### config.mk
export PLATFORM = ihp-sg13g2
export DESIGN_NAME = lifo_stack_responder_flat
export DESIGN_NICKNAME = d
export VERILOG_FILES = /design/src/rtl/lifo_stack_responder_if.sv /design/src/rtl/lifo_stack_responder.sv /design/src/flat_wrapper.sv
export SDC_FILE = /design/constraint.sdc
export NUM_CORES = 1
export LEC_CHECK = 0
export BUFFER_PORTS_ARGS = -buffer_cell sg13g2_buf_4
export CORE_MARGIN = 18
export CORE_UTILIZATION = 23
export CTS_BUF_LIST = sg13g2_buf_16
export CTS_CLUSTER_SIZE = 8
export DETAILED_ROUTE_END_ITERATION = 6
export PLACE_DENSITY_LB_ADDON = 0.12
export SYNTH_ARGS = -nofsm -noshare
export SYNTH_HDL_FRONTEND = slang
export SYNTH_SLANG_ARGS = --single-unit
### constraint.sdc
create_clock -name clk -period 1.4 [get_ports clk]
set_input_delay 0 -clock clk [delete_from_list [all_inputs] [get_ports clk]]
set_output_delay 0 -clock clk [all_outputs]
set_load 0.02 [all_outputs]
### src/rtl/lifo_stack_responder_if.sv
// Request/status bundle for lifo_stack_responder: the initiator drives the
// requests and data, and the stack drives the acknowledges, flags and occupancy.
interface lifo_stack_responder_if #(
    parameter int DATA_WIDTH = 8,
    parameter int DEPTH      = 8
);
    localparam int SPW = $clog2(DEPTH) + 1;

    logic [DATA_WIDTH-1:0] din;
    logic                  push;
    logic                  pop;
    logic                  clear;
    logic [DATA_WIDTH-1:0] dout;
    logic [DATA_WIDTH-1:0] top;
    logic                  pushed;
    logic                  popped;
    logic                  ovf;
    logic                  unf;
    logic                  full;
    logic                  empty;
    logic                  busy;
    logic [SPW-1:0]        stack_pointer;

    modport master (
        output din, push, pop, clear,
        input  dout, top, pushed, popped, ovf, unf, full, empty, busy, stack_pointer
    );

    modport slave (
        input  din, push, pop, clear,
        output dout, top, pushed, popped, ovf, unf, full, empty, busy, stack_pointer
    );
endinterface

### src/rtl/lifo_stack_responder.sv
// LIFO stack with a four-state handshake: each held push/pop executes once,
// is acknowledged by a one-cycle pulse, and must be released before the next.
module lifo_stack_responder #(
    parameter int DATA_WIDTH = 8,
    parameter int DEPTH      = 8
) (
    input logic                  clk,
    input logic                  rst,
    lifo_stack_responder_if.slave bus
);
    localparam int AW  = $clog2(DEPTH);
    localparam int SPW = AW + 1;

    typedef enum logic [1:0] {IDLE, EXEC, ACK, RELEASE} state_t;
    typedef enum logic {OP_PUSH, OP_POP} op_t;
    typedef struct packed {
        op_t                   op;
        logic [DATA_WIDTH-1:0] data;
    } req_t;

    state_t                state_q, state_d;
    req_t                  req_q, req_d;
    logic [SPW-1:0]        sp_q, sp_d;
    logic [DATA_WIDTH-1:0] dout_q, dout_d;
    logic                  pushed_q, pushed_d;
    logic                  popped_q, popped_d;
    logic                  ovf_q, ovf_d;
    logic                  unf_q, unf_d;
    logic                  mem_we;
    logic                  full_c, empty_c;
    logic [AW-1:0]         top_idx;
    logic [DATA_WIDTH-1:0] mem [DEPTH];

    assign full_c  = (sp_q == SPW'(DEPTH));
    assign empty_c = (sp_q == '0);
    assign top_idx = AW'(sp_q - SPW'(1));

    always_ff @(posedge clk) begin
        if (rst) state_q <= IDLE;
        else     state_q <= state_d;
    end

    always_comb begin
        state_d = state_q;
        case (state_q)
            IDLE:    if (!bus.clear && (bus.push || bus.pop)) state_d = EXEC;
            EXEC:    state_d = ACK;
            ACK:     state_d = RELEASE;
            RELEASE: if (!bus.push && !bus.pop) state_d = IDLE;
            default: state_d = IDLE;
        endcase
    end

    always_comb begin
        req_d    = req_q;
        sp_d     = sp_q;
        dout_d   = dout_q;
        pushed_d = 1'b0;
        popped_d = 1'b0;
        ovf_d    = 1'b0;
        unf_d    = 1'b0;
        mem_we   = 1'b0;
        case (state_q)
            IDLE: begin
                if (bus.clear) begin
                    sp_d = '0;
                end else if (bus.push) begin
                    req_d.op   = OP_PUSH;
                    req_d.data = bus.din;
                end else if (bus.pop) begin
                    req_d.op = OP_POP;
                end
            end
            EXEC: begin
                // Refused operations leave pointer, memory and dout untouched.
                if (req_q.op == OP_PUSH) begin
                    if (!full_c) begin
                        mem_we   = 1'b1;
                        sp_d     = sp_q + SPW'(1);
                        pushed_d = 1'b1;
                    end else begin
                        ovf_d = 1'b1;
                    end
                end else begin
                    if (!empty_c) begin
                        dout_d   = mem[top_idx];
                        sp_d     = sp_q - SPW'(1);
                        popped_d = 1'b1;
                    end else begin
                        unf_d = 1'b1;
                    end
                end
            end
            default: ;
        endcase
    end

    always_ff @(posedge clk) begin
        if (rst) begin
            req_q    <= '0;
            sp_q     <= '0;
            dout_q   <= '0;
            pushed_q <= 1'b0;
            popped_q <= 1'b0;
            ovf_q    <= 1'b0;
            unf_q    <= 1'b0;
        end else begin
            req_q    <= req_d;
            sp_q     <= sp_d;
            dout_q   <= dout_d;
            pushed_q <= pushed_d;
            popped_q <= popped_d;
            ovf_q    <= ovf_d;
            unf_q    <= unf_d;
        end
    end

    // Storage has no reset; slots at or above the pointer are never shown on top.
    always_ff @(posedge clk) begin
        if (!rst && mem_we) mem[sp_q[AW-1:0]] <= req_q.data;
    end

    assign bus.dout          = dout_q;
    assign bus.top           = empty_c ? '0 : mem[top_idx];
    assign bus.pushed        = pushed_q;
    assign bus.popped        = popped_q;
    assign bus.ovf           = ovf_q;
    assign bus.unf           = unf_q;
    assign bus.full          = full_c;
    assign bus.empty         = empty_c;
    assign bus.busy          = (state_q != IDLE);
    assign bus.stack_pointer = sp_q;
endmodule

### src/flat_wrapper.sv
// flat-port wrapper written by rule: the top's interface ports become plain ports
module lifo_stack_responder_flat 
#(
    parameter int DATA_WIDTH = 8,
    parameter int DEPTH      = 8
)
  (clk, rst, bus_din, bus_push, bus_pop, bus_clear, bus_dout, bus_top, bus_pushed, bus_popped, bus_ovf, bus_unf, bus_full, bus_empty, bus_busy, bus_stack_pointer);
  lifo_stack_responder_if #(.DATA_WIDTH(DATA_WIDTH), .DEPTH(DEPTH)) bus_i ();
  input logic clk;
  input logic rst;
  input wire logic [$bits(bus_i.din)-1:0] bus_din;
  input wire logic [$bits(bus_i.push)-1:0] bus_push;
  input wire logic [$bits(bus_i.pop)-1:0] bus_pop;
  input wire logic [$bits(bus_i.clear)-1:0] bus_clear;
  output wire logic [$bits(bus_i.dout)-1:0] bus_dout;
  output wire logic [$bits(bus_i.top)-1:0] bus_top;
  output wire logic [$bits(bus_i.pushed)-1:0] bus_pushed;
  output wire logic [$bits(bus_i.popped)-1:0] bus_popped;
  output wire logic [$bits(bus_i.ovf)-1:0] bus_ovf;
  output wire logic [$bits(bus_i.unf)-1:0] bus_unf;
  output wire logic [$bits(bus_i.full)-1:0] bus_full;
  output wire logic [$bits(bus_i.empty)-1:0] bus_empty;
  output wire logic [$bits(bus_i.busy)-1:0] bus_busy;
  output wire logic [$bits(bus_i.stack_pointer)-1:0] bus_stack_pointer;
  assign bus_i.din = bus_din;
  assign bus_i.push = bus_push;
  assign bus_i.pop = bus_pop;
  assign bus_i.clear = bus_clear;
  assign bus_dout = bus_i.dout;
  assign bus_top = bus_i.top;
  assign bus_pushed = bus_i.pushed;
  assign bus_popped = bus_i.popped;
  assign bus_ovf = bus_i.ovf;
  assign bus_unf = bus_i.unf;
  assign bus_full = bus_i.full;
  assign bus_empty = bus_i.empty;
  assign bus_busy = bus_i.busy;
  assign bus_stack_pointer = bus_i.stack_pointer;
  lifo_stack_responder #(.DATA_WIDTH(DATA_WIDTH), .DEPTH(DEPTH)) u_core (.clk(clk), .rst(rst), .bus(bus_i));
endmodule
### ihp-sg13g2_excerpts/config.mk
# Some lines of ihp-sg13g2/config.mk
# The design's config.mk overrides what is set with ?=.
export DONT_USE_CELLS += \
sg13g2_lgcp_1 \
sg13g2_sighold \
sg13g2_slgcp_1 \
sg13g2_dfrbp_2
export MIN_ROUTING_LAYER    ?= Metal2
export MAX_ROUTING_LAYER    ?= Metal5
### ihp-sg13g2_excerpts/tech.lef
# Some lines of ihp-sg13g2/lef/sg13g2_tech.lef
LAYER Metal2
  TYPE ROUTING ;
  DIRECTION VERTICAL ;
  PITCH 0.48 ;
  WIDTH 0.20 ;
END Metal2
LAYER Metal3
  TYPE ROUTING ;
  DIRECTION HORIZONTAL ;
  PITCH 0.42 ;
  WIDTH 0.20 ;
END Metal3
LAYER Metal4
  TYPE ROUTING ;
  DIRECTION VERTICAL ;
  PITCH 0.48 ;
  WIDTH 0.20 ;
END Metal4
LAYER Metal5
  TYPE ROUTING ;
  DIRECTION HORIZONTAL ;
  PITCH 0.42 ;
  WIDTH 0.20 ;
END Metal5
# Some lines of ihp-sg13g2/lef/sg13g2_stdcell.lef
SITE CoreSite
  CLASS CORE ;
  SIZE 0.48 BY 3.78 ;
END CoreSite
### ihp-sg13g2_excerpts/setRC.tcl
# Some lines of ihp-sg13g2/setRC.tcl
# Resistance in kohm and capacitance in pF, per um of wire. Final timing uses extracted values instead.
set_layer_rc -layer Metal2 -resistance 2.53519E-03 -capacitance 1.69121E-04
set_layer_rc -layer Metal3 -resistance 1.54329E-03 -capacitance 1.82832E-04
set_layer_rc -layer Metal4 -resistance 6.31424E-04 -capacitance 1.66454E-04
set_layer_rc -layer Metal5 -resistance 6.84051E-04 -capacitance 8.57431E-05
set_wire_rc -signal -resistance 2.07259E-03 -capacitance 1.73072E-04
set_wire_rc -clock -resistance 2.48603E-03 -capacitance 1.44812E-04
### ihp-sg13g2_excerpts/cells.lib
/* Excerpt of the cell library that the flow read, with its values unchanged. Cells: for some kinds
   of gate, the type with the most total area after synthesis of the first run. It also covers part
   of the worst setup path after layout of the first run. Some of that path's arcs have their delay
   table, with only the index points near the path's slews and loads. Of an arc's conditions, only
   those that set its delay on the path are kept. Other cells, attributes and tables are omitted. */
/* ihp-sg13g2/lib/sg13g2_stdcell_typ_1p20V_25C.lib */
library (sg13g2_stdcell_typ_1p20V_25C) {
  delay_model : table_lookup;
  capacitive_load_unit (1,pf);
  leakage_power_unit : "1pW";
  time_unit : "1ns";
  voltage_unit : "1V";
  input_threshold_pct_fall : 50;
  input_threshold_pct_rise : 50;
  nom_temperature : 25;
  nom_voltage : 1.2;
  output_threshold_pct_fall : 50;
  output_threshold_pct_rise : 50;
  slew_lower_threshold_pct_fall : 20;
  slew_lower_threshold_pct_rise : 20;
  slew_upper_threshold_pct_fall : 80;
  slew_upper_threshold_pct_rise : 80;
  operating_conditions (sg13g2_stdcell_typ_1p20V_25C) {
    process : 1;
    temperature : 25;
    voltage : 1.2;
  }
  lu_table_template (TIMING_DELAY_7x7ds1) {
    variable_1 : input_net_transition;
    variable_2 : total_output_net_capacitance;
  }
  cell (sg13g2_a22oi_1) {
    area : 10.8486;
    pin (Y) {
      direction : "output";
      function : "!((A1*A2)+(B1*B2))";
      max_capacitance : 0.3;
      timing () {
        related_pin : "A2";
        timing_sense : negative_unate;
        timing_type : combinational;
        when : "(A1 * B1)";
        cell_rise (TIMING_DELAY_7x7ds1) {
          index_1 ("0.0186, 0.0966");
          index_2 ("0.001, 0.0234");
          values ( \
            "0.0613914, 0.19217", \
            "0.0914372, 0.225951" \
          );
        }
      }
    }
    pin (A1) {
      direction : "input";
      capacitance : 0.00310361;
    }
    pin (A2) {
      direction : "input";
      capacitance : 0.00309569;
    }
    pin (B1) {
      direction : "input";
      capacitance : 0.00303787;
    }
    pin (B2) {
      direction : "input";
      capacitance : 0.00301539;
    }
  }
  cell (sg13g2_buf_4) {
    area : 14.5152;
    pin (X) {
      direction : "output";
      function : "A";
      max_capacitance : 1.2;
      timing () {
        related_pin : "A";
        timing_sense : positive_unate;
        timing_type : combinational;
        cell_fall (TIMING_DELAY_7x7ds1) {
          index_1 ("0.0186, 0.0966, 0.174");
          index_2 ("0.001, 0.0936");
          values ( \
            "0.0624446, 0.126646", \
            "0.0998451, 0.165055", \
            "0.124525, 0.191821" \
          );
        }
      }
    }
    pin (A) {
      direction : "input";
      capacitance : 0.00370215;
    }
  }
  cell (sg13g2_dfrbpq_1) {
    area : 48.9888;
    cell_leakage_power : 510.516;
    pin (Q) {
      direction : "output";
      function : "IQ";
      max_capacitance : 0.3;
    }
    pin (CLK) {
      direction : "input";
      capacitance : 0.00276968;
    }
    pin (D) {
      direction : "input";
      capacitance : 0.00141962;
    }
    pin (RESET_B) {
      direction : "input";
      capacitance : 0.00508666;
    }
    ff (IQ,IQN) {
      clear : "RESET_B'";
      clocked_on : "CLK";
      next_state : "D";
    }
  }
  cell (sg13g2_dfrbpq_2) {
    area : 50.8032;
    pin (Q) {
      direction : "output";
      function : "IQ";
      max_capacitance : 0.6;
      timing () {
        related_pin : "CLK";
        timing_sense : non_unate;
        timing_type : rising_edge;
        cell_fall (TIMING_DELAY_7x7ds1) {
          index_1 ("0.0186, 0.0966");
          index_2 ("0.001, 0.0468, 0.078");
          values ( \
            "0.166796, 0.229169, 0.264228", \
            "0.204373, 0.266674, 0.301771" \
          );
        }
      }
    }
    pin (CLK) {
      direction : "input";
      capacitance : 0.00277906;
    }
    pin (D) {
      direction : "input";
      capacitance : 0.00142328;
    }
    pin (RESET_B) {
      direction : "input";
      capacitance : 0.00513072;
    }
    ff (IQ,IQN) {
      clear : "RESET_B'";
      clocked_on : "CLK";
      next_state : "D";
    }
  }
  cell (sg13g2_mux2_1) {
    area : 18.144;
    cell_leakage_power : 246.339;
    pin (X) {
      direction : "output";
      function : "(!S*A0)+(S*A1)";
      max_capacitance : 0.3;
    }
    pin (A0) {
      direction : "input";
      capacitance : 0.00278055;
    }
    pin (A1) {
      direction : "input";
      capacitance : 0.00288461;
    }
    pin (S) {
      direction : "input";
      capacitance : 0.00505031;
    }
  }
  cell (sg13g2_mux4_1) {
    area : 38.1024;
    pin (X) {
      direction : "output";
      function : "(A0*(!S0*!S1))+(A1*(S0*!S1))+(A2*(!S0*S1))+(A3*(S0*S1))";
      max_capacitance : 0.3;
      timing () {
        related_pin : "S0";
        timing_sense : negative_unate;
        timing_type : combinational;
        when : "(A2 * !A3 * S1)";
        cell_fall (TIMING_DELAY_7x7ds1) {
          index_1 ("0.0186, 0.0966");
          index_2 ("0.001, 0.0234");
          values ( \
            "0.194835, 0.275779", \
            "0.234428, 0.315231" \
          );
        }
      }
    }
    pin (A0) {
      direction : "input";
      capacitance : 0.0027824;
    }
    pin (A1) {
      direction : "input";
      capacitance : 0.00275974;
    }
    pin (A2) {
      direction : "input";
      capacitance : 0.00278105;
    }
    pin (A3) {
      direction : "input";
      capacitance : 0.00284281;
    }
    pin (S0) {
      direction : "input";
      capacitance : 0.00824878;
    }
    pin (S1) {
      direction : "input";
      capacitance : 0.00501805;
    }
  }
  cell (sg13g2_nand2_1) {
    area : 7.2576;
    cell_leakage_power : 81.2456;
    pin (Y) {
      direction : "output";
      function : "!(A*B)";
      max_capacitance : 0.3;
    }
    pin (A) {
      direction : "input";
      capacitance : 0.00288593;
    }
    pin (B) {
      direction : "input";
      capacitance : 0.00297812;
    }
  }
  cell (sg13g2_nor2_2) {
    area : 10.8864;
    pin (Y) {
      direction : "output";
      function : "!(A+B)";
      max_capacitance : 0.3;
      timing () {
        related_pin : "B";
        timing_sense : negative_unate;
        timing_type : combinational;
        cell_rise (TIMING_DELAY_7x7ds1) {
          index_1 ("0.0186, 0.0966");
          index_2 ("0.001, 0.0234");
          values ( \
            "0.0310609, 0.0993172", \
            "0.0515849, 0.133242" \
          );
        }
      }
    }
    pin (A) {
      direction : "input";
      capacitance : 0.00580332;
    }
    pin (B) {
      direction : "input";
      capacitance : 0.00560432;
    }
  }
}
Word level (Yosys, flattened, before mapping)
Memories as Yosys holds them, arrays and structs flattened.
Index checks and enable logic that the tools add are counted.
{"block": "totals", "ff_bits": 27, "ram_bits": 64, "output_inout_bits": 27, "word_cells": 64, "n_memories": 1}
{"name": "u_core.mem", "words": 8, "word_bits": 8, "rd": 1, "rd_ports_with_merged_regs": 0, "wr": 1, "line": "lifo_stack_responder.sv:32", "source": "logic [DATA_WIDTH-1:0] mem [DEPTH];"}
{"block": "op_classes", "add_sub_neg": 2, "eq_ne": 9, "mux": 19, "n_bitwise": 4, "n_reduce_logical": 20}
{"op": "2-to-1 mux 4 bit", "n": 4}
{"op": "2-to-1 mux 1 bit", "n": 10}
{"op": "AND reduction 3 bit", "n": 3}
{"op": "2-to-1 mux 8 bit", "n": 1}
{"op": "case mux 2 bit (4 select lines)", "n": 1}
{"op": "case mux 4 bit (2 select lines)", "n": 1}
{"op": "nonzero test 2 bit", "n": 3}
{"op": "OR reduction 3 bit", "n": 2}
{"op": "adder 4 x 1 -> 4 bit, second input constant", "n": 1}
{"op": "equality test 2 bit, second input constant", "n": 2}
{"op": "equality test 4 bit, second input constant", "n": 1}
{"op": "logical NOT 1 bit", "n": 4}
{"op": "logical NOT 4 bit", "n": 1}
{"op": "2-to-1 mux 2 bit", "n": 2}
{"op": "!= test 2 x 1 -> 1 bit, second input constant", "n": 2}
{"op": "inverter 1 bit", "n": 4}
{"op": "AND reduction 4 bit", "n": 1}
{"op": "subtractor 4 x 1 -> 4 bit, second input constant", "n": 1}
{"op": "logical AND 1 bit", "n": 3}
{"op": "!= test 3 x 2 -> 1 bit, second input constant", "n": 1}
{"op": "!= test 3 bit, second input constant", "n": 1}
{"op": "equality test 2 x 1 -> 1 bit, second input constant", "n": 1}
{"op": "logical NOT 2 bit", "n": 1}
{"op": "!= test 2 bit, second input constant", "n": 1}
{"op": "2 further kinds", "n": 2}

Longest topological paths before layout
Gate-level depths: netlist of the first run.
{"block": "depth", "depth_word": 7, "ltp_mapped": 7}

Worst setup path after synthesis of the first run
Ideal clock, no wire load.
{"block": "synth_path", "kind": "register to register", "from": "register u_core.sp_q[1] (netlist: u_core.bus.stack_pointer[1])", "to": "register u_core.dout_q[4] (netlist: u_core.bus.dout[4]) (read register of u_core.mem)", "setup_time_ns": 0.132, "t_arrival_ns": 1.145, "slack_ns": 0.123, "path_stages_with_launch": 7, "period_less_slack_ns": 1.277, "cell_sequence": "dfrbpq_1 buf_8 nor2_2 xnor2_1 mux4_1 a22oi_1 a21oi_1"}
{"block": "synth_between", "elab_chain_cells": 3}
{"element": "start, declared", "line": "lifo_stack_responder.sv:23", "source": "logic [SPW-1:0] sp_q, sp_d;"}
{"element": "start signal, assigned", "line": "lifo_stack_responder.sv:109", "source": "sp_q <= sp_d;"}
{"element": "branches (longest 3 deep; another with memory (8 x 8 bit))"}
{"element": "end, declared", "line": "lifo_stack_responder.sv:24", "source": "logic [DATA_WIDTH-1:0] dout_q, dout_d;"}
Several ways; the timed one is not identified.
A chain may end at the register's enable or synchronous reset.

Final worst setup path of the first run
{"block": "layout_path", "from": "register u_core.sp_q[1] (netlist: u_core.bus.stack_pointer[1])", "to": "output bus_top[4]"}
{"block": "layout_between", "elab_chain_cells": 3}
{"element": "subtractor 4 x 1 -> 4 bit", "line": "lifo_stack_responder.sv:36", "source": "assign top_idx = AW'(sp_q - SPW'(1));"}
{"element": "memory (8 x 8 bit)"}
{"element": "2-to-1 mux 8 bit *", "line": "lifo_stack_responder.sv:124", "source": "assign bus.top = empty_c ? '0 : mem[top_idx];"}
{"element": "end, declared", "line": "flat_wrapper.sv:16", "source": "output wire logic [$bits(bus_i.top)-1:0] bus_top;"}
Mark *: on every way between the ends. The rest lies on a longest branch, timed or not.

Use of the excerpt's cells after synthesis of the first run
{"cell_type": "dfrbpq_1", "n": 91, "area_um2": 4458.0}
{"cell_type": "mux2_1", "n": 73, "area_um2": 1324.5}
{"cell_type": "mux4_1", "n": 7, "area_um2": 266.7}
{"cell_type": "nand2_1", "n": 34, "area_um2": 246.8}
{"cell_type": "a22oi_1", "n": 13, "area_um2": 141.0}
{"cell_type": "buf_4", "n": 2, "area_um2": 29.0}
{"cell_type": "nor2_2", "n": 1, "area_um2": 10.9}
{"cell_type": "types not in the excerpt (27)", "n": 142, "area_um2": 1319.1}
{"cell_type": "total", "n": 363, "area_um2": 7796.0}

Cell delays on the worst setup path of the routed design of the first run
Extracted parasitics: loads include the wires, and delays are computed at the effective capacitance, not at the whole load.
{"block": "layout_path_start", "kind": "register to output", "launch_clock_arrival_ns": 0.2278}
{"cell_type": "dfrbpq_2", "arc": "CLK -> Q", "edge_in_out": "rise -> fall", "wire_delay_in_ns": 0.0000, "input_slew_ns": 0.0268, "fanout": 7, "output_load_pF": 0.0301, "arc_delay_ns": 0.2102, "out_arrival_ns": 0.4380}
{"cell_type": "nor2_2", "arc": "B -> Y", "edge_in_out": "fall -> rise", "wire_delay_in_ns": 0.0004, "input_slew_ns": 0.0586, "fanout": 2, "output_load_pF": 0.0117, "arc_delay_ns": 0.0773, "out_arrival_ns": 0.5157}
{"cell_type": "xnor2_1", "arc": "B -> Y", "edge_in_out": "rise -> rise", "wire_delay_in_ns": 0.0001, "input_slew_ns": 0.0692, "fanout": 1, "output_load_pF": 0.0105, "arc_delay_ns": 0.1240, "out_arrival_ns": 0.6398}
{"cell_type": "buf_8", "arc": "A -> X", "edge_in_out": "rise -> rise", "wire_delay_in_ns": 0.0001, "input_slew_ns": 0.1170, "fanout": 6, "output_load_pF": 0.0474, "arc_delay_ns": 0.1185, "out_arrival_ns": 0.7584}
{"cell_type": "mux4_1", "arc": "S0 -> X", "edge_in_out": "rise -> fall", "wire_delay_in_ns": 0.0008, "input_slew_ns": 0.0394, "fanout": 1, "output_load_pF": 0.0069, "arc_delay_ns": 0.2267, "out_arrival_ns": 0.9858}
{"cell_type": "a22oi_1", "arc": "A2 -> Y", "edge_in_out": "fall -> rise", "wire_delay_in_ns": 0.0001, "input_slew_ns": 0.0487, "fanout": 2, "output_load_pF": 0.0181, "arc_delay_ns": 0.1739, "out_arrival_ns": 1.1598}
{"cell_type": "nor2_1", "arc": "B -> Y", "edge_in_out": "rise -> fall", "wire_delay_in_ns": 0.0005, "input_slew_ns": 0.1838, "fanout": 1, "output_load_pF": 0.0064, "arc_delay_ns": 0.0800, "out_arrival_ns": 1.2403}
{"cell_type": "buf_4", "arc": "A -> X", "edge_in_out": "fall -> fall", "wire_delay_in_ns": 0.0001, "input_slew_ns": 0.0548, "fanout": 1, "output_load_pF": 0.0232, "arc_delay_ns": 0.0952, "out_arrival_ns": 1.3356}
{"block": "layout_capture", "t_arrival_ns": 1.3359, "t_required_ns": 1.4000, "slack_ns": 0.0641}

==> results of run 1 <==
-- per-stage QoR --
stage	setup WS (ps)	hold WS [ps]	setup TNS, ps
floorplan	123	106	0
global placement	56.4	171	0
detailed placement	45.5	170	0
CTS	11.9	40.7	0
global route	-90.2	7.18	-329
finish	64.1	69.4	0
-- cells by family after synthesis --
family | synth area share (%)
other cells | 0.0931
buf+inv | 3.75
xor+xnor | 0.372
flops | 57.2
compound gates | 5.91
simple gates | 12.3
mux | 20.4
-- final cells by class --
cell class              count  area [µm²]  area share [%]
clock buffers              17         771            7.39
clock inverters             5        27.2           0.261
inverters                   5        27.2           0.261
multi-input cells         238        3070            29.4
flip-flops and latches     91        4460            42.8
tie cells                  91         660            6.33
repair buffers            123        1410            13.5
-- placed cells by master (no fill, tap or decap), types with 6 or more instances in the layout --
master / Yosys / layout
sg13g2_a21oi_1: 20 / 20
sg13g2_a22oi_1: 13 / 13
sg13g2_buf_1: 16 / 49
sg13g2_buf_16: 0 / 17
sg13g2_buf_2: 8 / 15
sg13g2_buf_4: 2 / 44
sg13g2_dfrbpq_1: 91 / 89
sg13g2_dlygate4sd3_1: 0 / 10
sg13g2_inv_1: 5 / 10
sg13g2_mux2_1: 73 / 71
sg13g2_mux4_1: 7 / 7
sg13g2_nand2_1: 34 / 34
sg13g2_nand2b_1: 10 / 10
sg13g2_nand3_1: 7 / 7
sg13g2_nor2_1: 22 / 20
sg13g2_nor2b_1: 7 / 6
sg13g2_o21ai_1: 9 / 9
sg13g2_tiehi: 1 / 91
-- repair_timing --
action	CTS	global route
hold endpoints to repair	9	0
setup endpoints to repair	7	11
pin swaps	2	3
hold buffers	10	0
gates resized for setup	12	9
gates cloned	0	0
setup buffers	2	11
-- path summary, 6_finish.rpt --
| path | cells past startpoint | from | to |
|---|---|---|---|
| setup reg to reg | 6 | u_core.state_q[0] | u_core.req_q[8] |
| hold / removal | 5 | bus_clear | u_core.state_q[0] |
| setup / recovery | 7 | u_core.bus.stack_pointer[1] | bus_top[4] |
| hold reg to reg | 2 | u_core.req_q[2] | u_core.req_q[2] |
-- report_power, final --
part / total (W) / internal [W] / switching [W]
clock network: 0.00259 / 0.00176 / 0.000833
logic: 0.000364 / 0.000175 / 0.000189
registers: 0.00363 / 0.00361 / 0.0000285
-- routing by layer --
metal / up-vias / routed length, µm / track usage (%)
Metal5: - / 0 / 0
Metal4: 0 / 9 / 0
Metal3: 8 / 8250 / 8.69
Metal2: 1402 / 8510 / 10.8
Metal1: 1680 / - / -
-- state kept, by name (all words and copies together), names as in the netlist --
signal / cells
u_core.mem: 64
u_core.req_q: 9
u_core.bus.dout: 8
u_core.bus.stack_pointer: 4
u_core.state_q: 2
u_core.bus.ovf: 1
u_core.bus.popped: 1
u_core.bus.pushed: 1
u_core.bus.unf: 1
-- tightest hold or removal path, delay by kind of cell --
| kind | cells | cell delay [ps] |
|---|---|---|
| buf+inv | 1 | 70 |
| compound gates | 1 | 50 |
| simple gates | 3 | 140 |
==> metrics.txt, run 1 <==
# TYPE chip_impl_metric gauge
chip_impl_metric{name="syn_area_per_cell",unit="µm²"} 21.5
chip_impl_metric{name="syn_to_final_growth",unit="%"} 33.8
chip_impl_metric{name="floorplan.tapcells",unit=""} 0
chip_impl_metric{name="yosysWarnings",unit=""} 1
chip_impl_info{name="synth_flop_cell",value="sg13g2_dfrbpq_1"} 1
chip_impl_metric{name="synth.ff_latch_count",unit=""} 91
chip_impl_metric{name="detailedRoute.firstIterationViolations",unit=""} 99
chip_impl_info{name="netlist_top_cells_area",value="sg13g2_dfrbpq_1 (57%), sg13g2_mux2_1 (17%), sg13g2_mux4_1 (3.4%), sg13g2_nand2_1 (3.2%), sg13g2_a21oi_1 (2.3%)"} 1
chip_impl_info{name="cts-root-buf",value="sg13g2_buf_16"} 1
chip_impl_metric{name="grt_overflow",unit=""} 0
chip_impl_metric{name="ir_worst_vdd",unit="mV"} 6.86
chip_impl_metric{name="routed_wirelength",unit="µm"} 16800
chip_impl_metric{name="drtPass1Iterations",unit=""} 4
chip_impl_metric{name="i_o_pin_count",unit=""} 40
chip_impl_metric{name="drv.max_cap_violation_count",unit=""} 0
chip_impl_metric{name="drt-wirelength-per-cell",unit="µm"} 29.4
chip_impl_metric{name="dp_hpwl",unit="µm"} 12800
chip_impl_metric{name="syn-cell-area",unit="µm²"} 7800
chip_impl_metric{name="standard_cell_core_area",unit="µm²"} 33400
chip_impl_metric{name="synth_largest_type_area_fraction",unit="%"} 57.2
chip_impl_metric{name="timing_max_transition_violations_final",unit=""} 0
chip_impl_info{name="cp-end-kind",value="output port"} 1
chip_impl_metric{name="cts.sinks",unit=""} 91
chip_impl_info{name="crit_family",value="multiplexers"} 1
chip_impl_metric{name="drc",unit=""} 0
chip_impl_info{name="crit_chain",value="nor2_2 > xnor2_1 > buf_8 > mux4_1 > a22oi_1 > nor2_1 > buf_4"} 1
chip_impl_metric{name="drt.antenna.violating_nets",unit=""} 0
chip_impl_metric{name="total_leakage_power",unit="nW"} 1490
chip_impl_metric{name="seq_area_frac_synth",unit="%"} 57.2
chip_impl_metric{name="die_area",unit="µm²"} 48500
chip_impl_metric{name="dr_total_vias",unit=""} 3090
chip_impl_metric{name="final_hold_viol_count",unit=""} 0
chip_impl_metric{name="layout_worst_path_cycle_share",unit="%"} 95.4
chip_impl_metric{name="regToRegSetupSlack",unit="ps"} 80
chip_impl_metric{name="die_height",unit="µm"} 220
chip_impl_metric{name="dieWidth",unit="µm"} 220
chip_impl_metric{name="share_of_post_route_cells_with_drive_strength_above_1",unit="%"} 16.7
chip_impl_metric{name="place.detailed.instances",unit=""} 525
chip_impl_metric{name="global_route_wire_length_before_repair",unit="µm"} 25500
chip_impl_metric{name="grt_antenna_before_repair",unit=""} 0
chip_impl_metric{name="numCtsBuffers",unit=""} 17
chip_impl_metric{name="core.rowCount",unit=""} 48
chip_impl_metric{name="power_per_cell_area",unit="nW/µm²"} 632
chip_impl_metric{name="placed_cell_area",unit="µm²"} 9290
chip_impl_info{name="crit_slowest_cell",value="sg13g2_mux4_1"} 1
chip_impl_metric{name="cts_max_level",unit=""} 4
chip_impl_metric{name="critical_path_arrival",unit="ps"} 1340
chip_impl_metric{name="final.fill_count",unit=""} 2210
chip_impl_info{name="synthMostInstantiatedCell",value="sg13g2_dfrbpq_1"} 1
chip_impl_metric{name="timing.final.crit_period",unit="ps"} 1340
chip_impl_metric{name="clock_tree_buffer_depth",unit=""} 2
chip_impl_metric{name="finish.cell_count_without_fillers",unit=""} 570
chip_impl_metric{name="insertedDiodeCount",unit=""} 0
chip_impl_metric{name="synth.lib_cells_used.distinct",unit=""} 34
chip_impl_metric{name="grtUsageTotal",unit="%"} 4.83
chip_impl_metric{name="design_power_total",unit="W"} 0.00659
chip_impl_metric{name="post_synth_inst_count",unit=""} 363
chip_impl_metric{name="place.port_buffers",unit=""} 39
chip_impl_info{name="netlist.top_cell.by_area",value="sg13g2_dfrbpq_1"} 1
chip_impl_info{name="run_status",value="finished with violations"} 1
chip_impl_metric{name="maxClockFrequency",unit="MHz"} 749
chip_impl_info{name="synth_top_cells_by_count",value="sg13g2_dfrbpq_1 (91), sg13g2_mux2_1 (73), sg13g2_nand2_1 (34)"} 1
chip_impl_info{name="timing.hold.worst.class",value="input pin to register"} 1
chip_impl_metric{name="max_stage_delay",unit="ps"} 230
chip_impl_metric{name="critPathRequiredTime",unit="ps"} 1400
chip_impl_metric{name="timing_worst_slew_pin_value",unit="ps"} 357
chip_impl_info{name="critical_path.startpoint_type",value="register"} 1
chip_impl_info{name="worst-setup-path-type",value="register to output port"} 1
chip_impl_metric{name="utilization",unit="%"} 31.3
chip_impl_metric{name="detail_route.vias_per_cell",unit=""} 5.42
chip_impl_metric{name="critical_path.n_buffers_inverters",unit=""} 2
chip_impl_metric{name="worstPathMaxFanout",unit=""} 7
chip_impl_info{name="failing_checks",value="fanout limit"} 1
chip_impl_info{name="clock_tree_from_tritoncts",value="done"} 1
chip_impl_metric{name="setup-violations-final",unit=""} 0
chip_impl_metric{name="worst_setup_hold_path_clk_slew",unit="ps"} 30
chip_impl_metric{name="grt_pass1_vias",unit=""} 3438
chip_impl_metric{name="fanout_violations",unit=""} 1
chip_impl_metric{name="place_congestion",unit=""} 0.456
chip_impl_metric{name="start_util",unit="%"} 23.4
chip_impl_metric{name="insertion_delay",unit="ps"} 230
chip_impl_metric{name="final_nets",unit=""} 580
chip_impl_metric{name="grt_max_degree",unit=""} 17
chip_impl_metric{name="relSlewSlack",unit="%"} 85.8
chip_impl_metric{name="layout_skew",unit="ps"} 19.4
chip_impl_metric{name="design_area",unit="µm²"} 10400
chip_impl_info{name="rsz0062_at_grt",value="true"} 1
Note: power is estimated with default switching activity, not from simulation.
==> run 2: changes to the inputs <==
Settings changed: CTS_BUF_LIST sg13g2_buf_16 to default.
==> metrics.txt, run 2 (same netlist as run 1, synthesis figures left out) <==
# TYPE chip_impl_metric gauge
chip_impl_info{name="run_status",value="finished with violations"} 1
chip_impl_info{name="failing_checks",value="fanout limit, setup timing"} 1
chip_impl_info{name="critical_path.startpoint_type",value="register"} 1
chip_impl_info{name="hold_path.startpoint",value="bus_din[6]"} 1
chip_impl_metric{name="timing_worst_slew_pin_value",unit="ps"} 346
chip_impl_metric{name="timing.final.crit_period",unit="ps"} 1400
chip_impl_metric{name="drv.max_cap_violation_count",unit=""} 0
chip_impl_metric{name="holdPathStages",unit=""} 4
chip_impl_metric{name="layout_worst_path_cycle_share",unit="%"} 100
chip_impl_metric{name="regToRegSetupSlack",unit="ps"} 50
chip_impl_metric{name="core.rowCount",unit=""} 48
chip_impl_metric{name="i_o_pin_count",unit=""} 40
chip_impl_info{name="cts-root-buf",value="sg13g2_buf_8"} 1
chip_impl_metric{name="worst_setup_hold_path_clk_slew",unit="ps"} 30
chip_impl_metric{name="global_route_wire_length_before_repair",unit="µm"} 25900
chip_impl_metric{name="critPathRequiredTime",unit="ps"} 1400
chip_impl_metric{name="cts_max_level",unit=""} 4
chip_impl_metric{name="drtPass1Iterations",unit=""} 4
chip_impl_metric{name="grtUsageTotal",unit="%"} 4.91
chip_impl_metric{name="power_per_cell_area",unit="nW/µm²"} 616
chip_impl_metric{name="die_area",unit="µm²"} 48500
chip_impl_metric{name="maxClockFrequency",unit="MHz"} 712
chip_impl_metric{name="dp_hpwl",unit="µm"} 12800
chip_impl_metric{name="drt-wirelength-per-cell",unit="µm"} 29.3
chip_impl_metric{name="worstPathMaxFanout",unit=""} 6
chip_impl_metric{name="clock_tree_buffer_depth",unit=""} 2
chip_impl_metric{name="ir_worst_vdd",unit="mV"} 5.92
chip_impl_metric{name="post-place-ws",unit="ps"} 45.5
chip_impl_info{name="mostFrequentLayoutCell",value="sg13g2_tiehi"} 1
chip_impl_metric{name="final_nets",unit=""} 592
chip_impl_metric{name="largest_register_ffs",unit=""} 64
chip_impl_metric{name="r2r.worst_path.cells",unit=""} 11
chip_impl_metric{name="setup-violations-final",unit=""} 1
chip_impl_metric{name="timing_max_transition_violations_final",unit=""} 0
chip_impl_metric{name="finish.cell_count_without_fillers",unit=""} 582
chip_impl_metric{name="grt_antenna_before_repair",unit=""} 0
chip_impl_metric{name="place.detailed.instances",unit=""} 525
chip_impl_info{name="r2r-end",value="u_core.bus.dout[6]"} 1
chip_impl_metric{name="detailedRoute.firstIterationViolations",unit=""} 106
chip_impl_metric{name="place.port_buffers",unit=""} 39
chip_impl_metric{name="dieWidth",unit="µm"} 220
chip_impl_metric{name="insertion_delay",unit="ps"} 310
chip_impl_metric{name="drt.antenna.violating_nets",unit=""} 0
chip_impl_info{name="timing.hold.worst.class",value="input pin to register"} 1
chip_impl_metric{name="floorplan.tapcells",unit=""} 0
chip_impl_metric{name="utilization",unit="%"} 32.0
chip_impl_metric{name="dr_total_vias",unit=""} 3157
chip_impl_metric{name="fanout_violations",unit=""} 1
chip_impl_info{name="worst-setup-path-type",value="register to output port"} 1
chip_impl_metric{name="grt_max_degree",unit=""} 17
chip_impl_metric{name="setup_ws",unit="ps"} -4.25
chip_impl_metric{name="place_congestion",unit=""} 0.456
chip_impl_metric{name="standard_cell_core_area",unit="µm²"} 33400
chip_impl_metric{name="routed_wirelength",unit="µm"} 17000
chip_impl_metric{name="syn_to_final_growth",unit="%"} 36.9
chip_impl_metric{name="die_height",unit="µm"} 220
chip_impl_metric{name="insertedDiodeCount",unit=""} 0
chip_impl_metric{name="start_util",unit="%"} 23.4
chip_impl_metric{name="layout_skew",unit="ps"} 20.1
chip_impl_metric{name="numCtsBuffers",unit=""} 17
chip_impl_metric{name="critical_path_arrival",unit="ps"} 1400
chip_impl_info{name="cp-end-kind",value="output port"} 1
chip_impl_metric{name="design_power_total",unit="W"} 0.00658
chip_impl_info{name="most_frequent_cells_in_the_layout",value="sg13g2_tiehi (91), sg13g2_dfrbpq_1 (88), sg13g2_mux2_1 (71), sg13g2_buf_1 (52), sg13g2_buf_4 (41)"} 1
chip_impl_metric{name="share_of_post_route_cells_with_drive_strength_above_1",unit="%"} 17.9
chip_impl_metric{name="grt_pass1_vias",unit=""} 3487
chip_impl_info{name="r2r_start",value="u_core.bus.stack_pointer[0]"} 1
chip_impl_metric{name="relSlewSlack",unit="%"} 86.2
chip_impl_info{name="clock_tree_from_tritoncts",value="done"} 1
chip_impl_metric{name="total_leakage_power",unit="nW"} 1480
chip_impl_metric{name="grt_overflow",unit=""} 0
chip_impl_info{name="rsz0062_at_grt",value="true"} 1
chip_impl_metric{name="drc",unit=""} 0
chip_impl_metric{name="final_hold_viol_count",unit=""} 0
chip_impl_metric{name="detail_route.vias_per_cell",unit=""} 5.42
chip_impl_metric{name="cts.sinks",unit=""} 91
chip_impl_info{name="endpoint_of_the_worst_hold_timing_path",value="u_core.req_q[6]"} 1
## run 2: cell count changes in the layout (fill, tap and decap cells not counted), moves of 3 or more
cell                  before  now
sg13g2_buf_8               5   14
sg13g2_dlygate4sd3_1      10   15
sg13g2_buf_1              49   52
sg13g2_buf_4              44   41
## run 2: cell type report
| type | instances | area, µm² |
|---|---|---|
| Fill cell | 2193 | 22700 |
| Sequential cell | 91 | 4460 |
| Multi-Input combinational cell | 238 | 3090 |
| Timing Repair Buffer | 135 | 1650 |
| Clock buffer | 17 | 749 |
| Tie cell | 91 | 660 |
| Clock inverter | 5 | 27.2 |
| Inverter | 5 | 27.2 |
## run 2: routing by layer
metal	vias to the layer above	share of wire [%]	track usage (%)	wire, µm
Metal5	-	0	0	0
Metal4	0	0.19	0	33
Metal3	14	49	8.82	8290
Metal2	1438	51	11.0	8710
Metal1	1705	-	-	-
## run 2: critical path, cell delays in order (launching register included)
cell and delay [ps]:
sg13g2_dfrbpq_2 210, sg13g2_nor2_2 80, sg13g2_xnor2_1 130, sg13g2_buf_8 120
sg13g2_mux4_1 220, sg13g2_a22oi_1 170, sg13g2_nor2_1 80, sg13g2_buf_4 100
## run 2: what timing repair did
action,in CTS,in global routing
pin swaps,2,9
endpoints found under the setup margin,8,39
setup buffers,13,8
gates cloned,0,0
gates resized for setup,18,20
hold buffers,11,4
hold endpoints to repair,15,2
## run 2: power breakdown
| part | switching (W) | internal, W |
|---|---|---|
| logic | 0.000196 | 0.000198 |
| clock network | 0.000831 | 0.00172 |
| registers | 0.0000283 | 0.00360 |
## run 2: through the flow
stage          area [µm²]  hold WS (ps)  setup TNS (ps)
4_1_cts             10400         0.302           -67.2
2_1_floorplan        8450           106               0
5_1_grt             10700           218            -881
3_3_place_gp         9290           171               0
3_5_place_dp         9290           170               0
6_report            10700           247           -4.25
## run 2: worst max path at each step
stage / from / end
4_1_cts: u_core.bus.stack_pointer[0] / bus_top[1]
3_3_place_gp: u_core.bus.stack_pointer[0] / u_core.bus.dout[1]
6_report: u_core.bus.stack_pointer[0] / bus_top[4]
3_5_place_dp: u_core.bus.stack_pointer[0] / u_core.bus.dout[1]
5_1_grt: u_core.bus.stack_pointer[1] / bus_top[4]
2_1_floorplan: u_core.bus.stack_pointer[1] / u_core.bus.dout[4]
==> run 3: changes to the inputs <==
==> constraint.sdc (replaced) <==
create_clock -name clk -period 1.4 [get_ports clk]
set_input_delay 0.14 -clock clk [delete_from_list [all_inputs] [get_ports clk]]
set_output_delay 0.14 -clock clk [all_outputs]
set_load 0.02 [all_outputs]
==> metrics.txt, run 3 (same netlist as run 1, synthesis figures left out) <==
# TYPE chip_impl_metric gauge
chip_impl_metric{name="cts_max_level",unit=""} 4
chip_impl_metric{name="drc",unit=""} 0
chip_impl_metric{name="finish.cell_count_without_fillers",unit=""} 596
chip_impl_metric{name="place.port_buffers",unit=""} 39
chip_impl_metric{name="timing_worst_slew_pin_value",unit="ps"} 245
chip_impl_metric{name="critical_path.n_buffers_inverters",unit=""} 3
chip_impl_info{name="rsz0062_at_grt",value="true"} 1
chip_impl_info{name="most_frequent_cells_in_the_layout",value="sg13g2_tiehi (91), sg13g2_dfrbpq_1 (88), sg13g2_mux2_1 (72), sg13g2_buf_1 (58), sg13g2_buf_4 (44)"} 1
chip_impl_metric{name="floorplan.tapcells",unit=""} 0
chip_impl_metric{name="design_area",unit="µm²"} 10900
chip_impl_metric{name="critPathRequiredTime",unit="ps"} 1260
chip_impl_info{name="critical_path.startpoint_type",value="register"} 1
chip_impl_info{name="r2r_start",value="u_core.bus.stack_pointer[1]"} 1
chip_impl_info{name="mostFrequentLayoutCell",value="sg13g2_tiehi"} 1
chip_impl_metric{name="placed_cell_area",unit="µm²"} 9270
chip_impl_metric{name="worstPathMaxFanout",unit=""} 4
chip_impl_metric{name="place.detailed.instances",unit=""} 522
chip_impl_metric{name="cts.sinks",unit=""} 91
chip_impl_metric{name="start_util",unit="%"} 23.4
chip_impl_metric{name="final.fill_count",unit=""} 2186
chip_impl_metric{name="fanout_violations",unit=""} 1
chip_impl_metric{name="post-place-ws",unit="ps"} 79.4
chip_impl_metric{name="core.rowCount",unit=""} 48
chip_impl_metric{name="setup-violations-final",unit=""} 10
chip_impl_metric{name="standard_cell_core_area",unit="µm²"} 33400
chip_impl_info{name="clock_tree_from_tritoncts",value="done"} 1
chip_impl_metric{name="routed_wirelength",unit="µm"} 17400
chip_impl_metric{name="max_stage_delay",unit="ps"} 230
chip_impl_metric{name="power_per_cell_area",unit="nW/µm²"} 606
chip_impl_metric{name="die_height",unit="µm"} 220
chip_impl_metric{name="relSlewSlack",unit="%"} 90.2
chip_impl_metric{name="insertion_delay",unit="ps"} 300
chip_impl_metric{name="register_area",unit="µm²"} 4460
chip_impl_metric{name="drtPass1Iterations",unit=""} 4
chip_impl_metric{name="grt_antenna_before_repair",unit=""} 0
chip_impl_metric{name="critical_path_arrival",unit="ps"} 1430
chip_impl_metric{name="dieWidth",unit="µm"} 220
chip_impl_metric{name="dp_hpwl",unit="µm"} 12600
chip_impl_metric{name="maxClockFrequency",unit="MHz"} 638
chip_impl_info{name="crit_chain",value="nor2_2 > xnor2_1 > buf_8 > mux4_1 > a22oi_1 > buf_2 > nor2_2 > buf_4"} 1
chip_impl_metric{name="layout_skew",unit="ps"} 5.56
chip_impl_info{name="timing.hold.worst.class",value="input pin to register"} 1
chip_impl_metric{name="clock_tree_buffer_depth",unit=""} 2
chip_impl_metric{name="global_route_wire_length_before_repair",unit="µm"} 26700
chip_impl_metric{name="insertedDiodeCount",unit=""} 0
chip_impl_info{name="timing.critical_path.mode_cell",value="sg13g2_nor2_2"} 1
chip_impl_metric{name="numCtsBuffers",unit=""} 17
chip_impl_info{name="cts-root-buf",value="sg13g2_buf_8"} 1
chip_impl_metric{name="grt_overflow",unit=""} 0
chip_impl_metric{name="drt-wirelength-per-cell",unit="µm"} 29.2
chip_impl_metric{name="syn_to_final_growth",unit="%"} 39.3
chip_impl_metric{name="ir_worst_vdd",unit="mV"} 9.85
chip_impl_metric{name="regToRegSetupSlack",unit="ps"} -160
chip_impl_metric{name="detail_route.vias_per_cell",unit=""} 5.35
chip_impl_metric{name="setup_ws",unit="ps"} -168
chip_impl_info{name="run_status",value="finished with violations"} 1
chip_impl_metric{name="layout_worst_path_cycle_share",unit="%"} 112
chip_impl_metric{name="place_congestion",unit=""} 0.457
chip_impl_metric{name="total_leakage_power",unit="nW"} 1470
chip_impl_metric{name="multiInputGateArea",unit="µm²"} 3110
chip_impl_metric{name="worst_setup_hold_path_clk_slew",unit="ps"} 30
chip_impl_info{name="cp-end-kind",value="output port"} 1
chip_impl_metric{name="share_of_post_route_cells_with_drive_strength_above_1",unit="%"} 20.8
chip_impl_metric{name="fin_hold_ws",unit="ps"} 22.9
chip_impl_info{name="critical_path.startpoint",value="u_core.bus.stack_pointer[1]"} 1
chip_impl_metric{name="final_hold_viol_count",unit=""} 0
chip_impl_metric{name="grtUsageTotal",unit="%"} 5.12
chip_impl_info{name="crit_slowest_cell",value="sg13g2_mux4_1"} 1
chip_impl_metric{name="grt_pass1_vias",unit=""} 3540
chip_impl_metric{name="dr_total_vias",unit=""} 3186
chip_impl_info{name="hold_path.startpoint",value="bus_din[5]"} 1
chip_impl_metric{name="drv.max_cap_violation_count",unit=""} 0
chip_impl_metric{name="detailedRoute.firstIterationViolations",unit=""} 56
chip_impl_metric{name="final_nets",unit=""} 606
chip_impl_metric{name="die_area",unit="µm²"} 48500
chip_impl_info{name="crit_family",value="buffers and inverters"} 1
chip_impl_info{name="worst-setup-path-type",value="register to output port"} 1
chip_impl_metric{name="i_o_pin_count",unit=""} 40
chip_impl_metric{name="timing.final.crit_period",unit="ps"} 1570
chip_impl_metric{name="timing_max_transition_violations_final",unit=""} 0
chip_impl_info{name="failing_checks",value="fanout limit, setup timing"} 1
chip_impl_metric{name="drt.antenna.violating_nets",unit=""} 0
chip_impl_metric{name="grt_max_degree",unit=""} 17
chip_impl_metric{name="largest_register_ffs",unit=""} 64
-- run 3: cell types whose count changed in the layout (fill, tap and decap cells not counted), moves of 2 or more --
cell / before / now
sg13g2_buf_4: 41 / 44
sg13g2_nor2_1: 19 / 14
sg13g2_nor2_2: 4 / 9
sg13g2_dlygate4sd3_1: 15 / 8
sg13g2_buf_2: 14 / 23
sg13g2_buf_16: 16 / 18
sg13g2_buf_1: 52 / 58
-- run 3: worst min-delay path: cells and delay by family --
| kind | cells | cell delay, ps |
|---|---|---|
| buffers and inverters | 1 | 60 |
| AO/OA/AOI/OAI | 1 | 50 |
| AND/OR/NAND/NOR | 1 | 30 |
-- run 3: final cells by class --
class                      instances  share of cell area, %
clock inverter                     5                  0.251
timing repair buffer             149                   16.8
sequential                        91                   41.1
tie                               91                   6.08
multi-input combinational        238                   28.7
inverter                           5                  0.267
clock buffer                      17                   6.90
-- run 3: metrics by stage --
stage	setup TNS [ps]	util, %	total power [W]
5_1_grt	-1970	32.6	0.00680
4_1_cts	-989	32.2	0.00664
2_1_floorplan	0	-	0.00386
3_3_place_gp	0	27.8	0.00399
3_5_place_dp	0	27.8	0.00399
6_report	-1140	32.6	0.00659
-- run 3: where the power goes --
part	internal (W)	switching [W]
Clock	0.00172	0.000808
Combinational	0.000220	0.000208
Sequential	0.00360	0.0000253
-- run 3: per-layer routing --
layer	track usage (%)	part of all wire [%]	vias up	routed length [µm]
Metal5	0	0	-	0
Metal4	0.0999	1.2	0	211
Metal2	11.8	51	1430	8860
Metal1	-	-	1732	-
Metal3	8.89	48	24	8360
-- run 3: repair_timing --
item	4_1_cts	5_1_grt
endpoints found under the setup margin	8	29
gates resized for setup	40	21
setup buffers	46	11
pin swaps	10	10
hold buffers	8	0
endpoints found under the hold margin	8	0
cloned	0	0
-- run 3: worst paths after layout --
kind	endpoint	cells after the start
max reg2reg	u_core.bus.dout[4]	13
max	bus_top[4]	8
min	u_core.req_q[5]	3
min reg2reg	u_core.req_q[0]	2
